$ cat config.mk
export PLATFORM = ihp-sg13g2
export DESIGN_NAME = pipelined_control_unit
export DESIGN_NICKNAME = d
export VERILOG_FILES = /design/src/rtl/pipelined_control_unit.sv
export SDC_FILE = /design/constraint.sdc
export NUM_CORES = 1
export LEC_CHECK = 0
export ABC_AREA = 1
export BUFFER_PORTS_ARGS = -buffer_cell sg13g2_buf_2
export CAP_MARGIN = 20
export CORE_AREA = 17 17 80 83
export CTS_BUF_LIST = sg13g2_buf_4 sg13g2_buf_8
export DETAILED_ROUTE_END_ITERATION = 7
export DIE_AREA = 0 0 97 100
export PLACE_DENSITY = 0.63
export SKIP_CTS_REPAIR_TIMING = 1
export SLEW_MARGIN = 20
export SYNTH_ARGS = -nofsm -noshare
export SYNTH_HDL_FRONTEND = slang
export SYNTH_SLANG_ARGS = --single-unit
$ cat constraint.sdc
create_clock -name CLK -period 0.8 [get_ports CLK]
set_input_delay 0.16 -clock CLK [delete_from_list [all_inputs] [get_ports CLK]]
set_output_delay 0.16 -clock CLK [all_outputs]
set_load 0.01 [all_outputs]
$ cat src/rtl/pipelined_control_unit.sv
// pipelined_control_unit: MIPS control decode in ID, carried through ID/EX, EX/MEM and MEM/WB.
// Define CU_MULTICYCLE_EN to decode opcode 7 as a multi-cycle MUL that holds EX (Busy).
module pipelined_control_unit #(
  parameter int unsigned OPW       = 4,
  parameter int unsigned FNW       = 3,
  parameter int unsigned ALUW      = 3,
  parameter int unsigned SELW      = 9,
  parameter int unsigned MC_CYCLES = 4
) (
  input  logic            CLK,
  input  logic            RST_N,
  input  logic [OPW-1:0]  OpCode,
  input  logic [FNW-1:0]  Function,
  input  logic            InstrValid,
  input  logic            Stall,
  input  logic            Flush,
  output logic [ALUW-1:0] EX_ALU,
  output logic [SELW-1:0] EX_SEL,
  output logic            EX_Valid,
  output logic            MEM_MWE,
  output logic            WB_WE,
  output logic            WB_OUTLD,
  output logic            Busy,
  output logic            IllegalOp
);

  logic            d_we, d_mwe, d_outld, d_ill;
  logic [SELW-1:0] d_sel;
  logic [ALUW-1:0] d_alu;
  logic            ex_we, ex_mwe, ex_outld;
  logic            mem_we, mem_outld;
`ifdef CU_MULTICYCLE_EN
  logic            d_mul, ex_mul;
`endif

  always_comb begin
    d_we    = 1'b0;
    d_mwe   = 1'b0;
    d_outld = 1'b0;
    d_ill   = 1'b0;
    d_sel   = '0;
    d_alu   = '0;
`ifdef CU_MULTICYCLE_EN
    d_mul   = 1'b0;
`endif
    if (InstrValid) begin
      case (OpCode)
        OPW'(0): begin d_we = 1'b1; d_sel[4:0] = 5'b00010; d_alu = ALUW'(Function); end
        OPW'(1): begin d_we = 1'b1; d_sel[4:0] = 5'b00001; end
        OPW'(2): begin d_we = 1'b1; d_sel[4:0] = 5'b00101; end
        OPW'(3): begin d_mwe = 1'b1; d_sel[4:0] = 5'b00001; end
        OPW'(4): begin d_sel[4:0] = 5'b01000; d_alu = ALUW'(1); end
        OPW'(5): d_sel[4:0] = 5'b10000;
        OPW'(6): d_outld = 1'b1;
`ifdef CU_MULTICYCLE_EN
        OPW'(7): begin
          d_we = 1'b1; d_sel[4:0] = 5'b00010; d_alu = ALUW'(7); d_mul = 1'b1;
        end
`endif
        default: d_ill = 1'b1;
      endcase
    end
  end

  // ID/EX: hold while Busy, bubble on Flush/Stall, otherwise take the decode
  always_ff @(posedge CLK or negedge RST_N) begin
    if (!RST_N) begin
      EX_Valid  <= 1'b0;
      IllegalOp <= 1'b0;
      EX_ALU    <= '0;
      EX_SEL    <= '0;
      ex_we     <= 1'b0;
      ex_mwe    <= 1'b0;
      ex_outld  <= 1'b0;
    end else if (!Busy) begin
      if (Flush || Stall) begin
        EX_Valid  <= 1'b0;
        IllegalOp <= 1'b0;
        EX_ALU    <= '0;
        EX_SEL    <= '0;
        ex_we     <= 1'b0;
        ex_mwe    <= 1'b0;
        ex_outld  <= 1'b0;
      end else begin
        EX_Valid  <= InstrValid;
        IllegalOp <= d_ill;
        EX_ALU    <= d_alu;
        EX_SEL    <= d_sel;
        ex_we     <= d_we;
        ex_mwe    <= d_mwe;
        ex_outld  <= d_outld;
      end
    end
  end

  always_ff @(posedge CLK or negedge RST_N) begin
    if (!RST_N) begin
      MEM_MWE   <= 1'b0;
      mem_we    <= 1'b0;
      mem_outld <= 1'b0;
      WB_WE     <= 1'b0;
      WB_OUTLD  <= 1'b0;
    end else begin
      MEM_MWE   <= ex_mwe && !Busy;
      mem_we    <= ex_we && !Busy;
      mem_outld <= ex_outld && !Busy;
      WB_WE     <= mem_we;
      WB_OUTLD  <= mem_outld;
    end
  end

`ifdef CU_MULTICYCLE_EN
  typedef enum logic {IDLE, RUN} state_t;
  localparam int unsigned CW = (MC_CYCLES > 2) ? $clog2(MC_CYCLES) : 1;

  state_t        state, state_nx;
  logic [CW-1:0] cnt, cnt_nx;

  always_ff @(posedge CLK or negedge RST_N) begin
    if (!RST_N) ex_mul <= 1'b0;
    else if (!Busy) ex_mul <= d_mul && !(Flush || Stall);
  end

  always_ff @(posedge CLK or negedge RST_N) begin
    if (!RST_N) begin
      state <= IDLE;
      cnt   <= '0;
    end else begin
      state <= state_nx;
      cnt   <= cnt_nx;
    end
  end

  // Busy covers the entry cycle plus MC_CYCLES-1 counted cycles; the MUL leaves EX in the cycle cnt hits 0
  always_comb begin
    state_nx = state;
    cnt_nx   = cnt;
    Busy     = 1'b0;
    case (state)
      IDLE: if (ex_mul) begin
        Busy     = 1'b1;
        state_nx = RUN;
        cnt_nx   = CW'(MC_CYCLES - 1);
      end
      RUN: if (cnt == '0) begin
        state_nx = IDLE;
      end else begin
        Busy   = 1'b1;
        cnt_nx = cnt - CW'(1);
      end
      default: state_nx = IDLE;
    endcase
  end
`else
  assign Busy = 1'b0;
`endif

endmodule
==> flow_summary.json <==
{
  "netlist.area_leader.share": 0.769,
  "fp.dieW_um": 97,
  "clock_latency_ns": 0.18,
  "crit_chain": "buf_2",
  "grt_pass1_vias": 458,
  "p_per_area_nw_per_um2": 1150,
  "yosys-top-cells-area": "dfrbpq_1 (77%), buf_1 (3.2%), nor2_1 (3.2%), inv_1 (2.4%), nor2b_1 (2.4%)",
  "antenna_found_initial": 0,
  "hold_ws_ns": 0.127,
  "diodes": 0,
  "syn2layout_area_growth_pct": 30.4,
  "hpwl_mm": 1.61,
  "critical_path_class": "reg -> out",
  "dr.pass1.iters": 3,
  "drc": 0,
  "route.final.wire_length_mm": 1.96,
  "critPathRequiredTime_ns": 0.64,
  "syn_inst": 51,
  "largest_reg_flops": 5,
  "rr_endpoint": "WB_WE$_DFF_PN0_",
  "cts.sinks": 18,
  "yosysUniqueCellTypes": 14,
  "drv_slew": 0,
  "finalSetupViolCount": 0,
  "worstSetupEndpointType": "primary output",
  "fillers": 246,
  "crit_buf_inv": 1,
  "coreArea_um2": 3770,
  "rrSetupSlack_ns": 0.52,
  "ir_drop_uv": 4260,
  "slowest_stage": "dfrbpq_1",
  "overflow": 0,
  "rsz0062_at_grt": "no",
  "crit_arrival_ns": 0.44,
  "antenna_left": 0,
  "post-route-period-util": 0.749,
  "synth_top_area_cell": "dfrbpq_1",
  "ys_ff_latch": 18,
  "h-tree-depth": 2,
  "syn-cell-area_um2": 1150,
  "port-buffer-count": 24,
  "finalHoldViolCount": 0,
  "hold_depth": 2,
  "worstMarginPinSlew_ns": 0.155,
  "final_core_util": 0.396,
  "dpl_worst_slack_ns": 0.0434,
  "hp-start": "Function[1]",
  "path_max_fanout": 1,
  "row_count": 16,
  "numCtsBuffers": 5,
  "top_regs": "EX_SEL (5), EX_ALU (3)",
  "maxSlewHeadroom": 0.938,
  "cts_tree": "done",
  "drt_iter0_markers": 32,
  "grt_max_degree": 8,
  "multi_input_area_um2": 187,
  "max_freq_ghz": 1.67,
  "yosysSeqAreaShare": 0.769,
  "fin_skew_ns": 0.00126,
  "setup_tns_ns": 0,
  "gp_congestion": 0.506,
  "fin_nets": 100,
  "die-height_um": 100,
  "initial_core_util": 0.304,
  "yosys_warnings": 1,
  "nWellTaps": 0,
  "fin_crit_ns": 0.600,
  "num_vias": 400,
  "r2r-start": "mem_we$_DFF_PN0_",
  "p_leak_nw": 148,
  "layout_commonest_cell": "buf_2",
  "grt_usage": 0.0339,
  "syn_avg_cell_area_um2": 22.5,
  "grt_pass1_wl_mm": 3.18,
  "ff_latch_area_um2": 882,
  "layout_common_cells": "buf_2 (26), dfrbpq_1 (18), inv_1 (7)",
  "clkSlewWorstSetupHoldPaths_ns": 0.04,
  "max-clock-path-buffers": 2,
  "hold_path.class": "in -> reg",
  "viasPerCell": 4.55,
  "status": "finished, final reports clean",
  "ioPinCount": 30,
  "regMostFlops": "EX_SEL",
  "drv_fanout": 0,
  "critPathLaunchType": "flop",
  "setup_ws_ns": 0.200,
  "max_stage_delay_ns": 0.18,
  "cpLargestDelayFamily": "flip-flops",
  "drive_gt1_frac": 0.386,
  "detail_route.wl_per_cell_um": 22.2,
  "die-area_um2": 9700,
  "ctsRootBufferMaster": "buf_4",
  "worstHoldEndpoint": "EX_ALU[1]$_DFF_PN0_",
  "reg2reg_depth": 0,
  "maxCapViolations": 0
}
## synthesized netlist by cell type
master	n
a21oi_1	2
nor3_1	3
tielo	1
inv_2	1
inv_1	5
dfrbpq_1	18
nor2_1	5
nor3_2	1
nor2b_1	3
nand2_2	1
nand4_1	1
nand2_1	3
nand3_1	2
buf_1	5
## worst max path at each step
stage	slack (ns)	startpoint	depth (start not counted)	endpoint
after detailed placement	0.04	Stall	5	ex_mwe$_DFF_PN0_
after global routing	0.16	WB_WE$_DFF_PN0_	1	WB_WE
after floorplan	0.15	Stall	3	EX_ALU[1]$_DFF_PN0_
after CTS	0.19	EX_SEL[1]$_DFF_PN0_	1	EX_SEL[1]
final	0.20	EX_SEL[1]$_DFF_PN0_	1	EX_SEL[1]
after global placement	0.06	OpCode[3]	5	ex_mwe$_DFF_PN0_
## final cells by class
type	instances	share of cell area
clock buffers	5	0.0485
clock inverters	2	0.00728
inverters	6	0.0231
multi-input cells	21	0.125
flip-flops and latches	18	0.590
tie cells	5	0.0243
repair buffers	31	0.182
## where the power goes
part	internal (W)	switching [W]
Sequential	0.00123	0.00000118
Clock	0.000236	0.000186
Combinational	0.0000297	0.0000410
## routing by layer
| metal | vias to the layer above | routed length (µm) | track usage |
|---|---|---|---|
| Metal5 | - | 0 | 0 |
| Metal4 | 0 | 0 | 0 |
| Metal3 | 0 | 877 | 0.0494 |
| Metal2 | 163 | 1080 | 0.0927 |
| Metal1 | 237 | - | - |
## cells by family after synthesis
family / Yosys count / share of synthesized area
buffers and inverters: 11 / 0.0617
AOI/OAI and AO/OA: 2 / 0.0158
other: 1 / 0.00633
DFF: 18 / 0.769
and+or+nand+nor: 19 / 0.147
## through the flow
step           cell area [µm²]  power (W)  instances
2_1_floorplan             1180    0.00127         55
3_3_place_gp              1410    0.00131         81
3_5_place_dp              1410    0.00131         81
4_1_cts                   1500    0.00174         88
5_1_grt                   1500    0.00179         88
6_report                  1500    0.00172         88
Power figures use the tool's default switching activity.
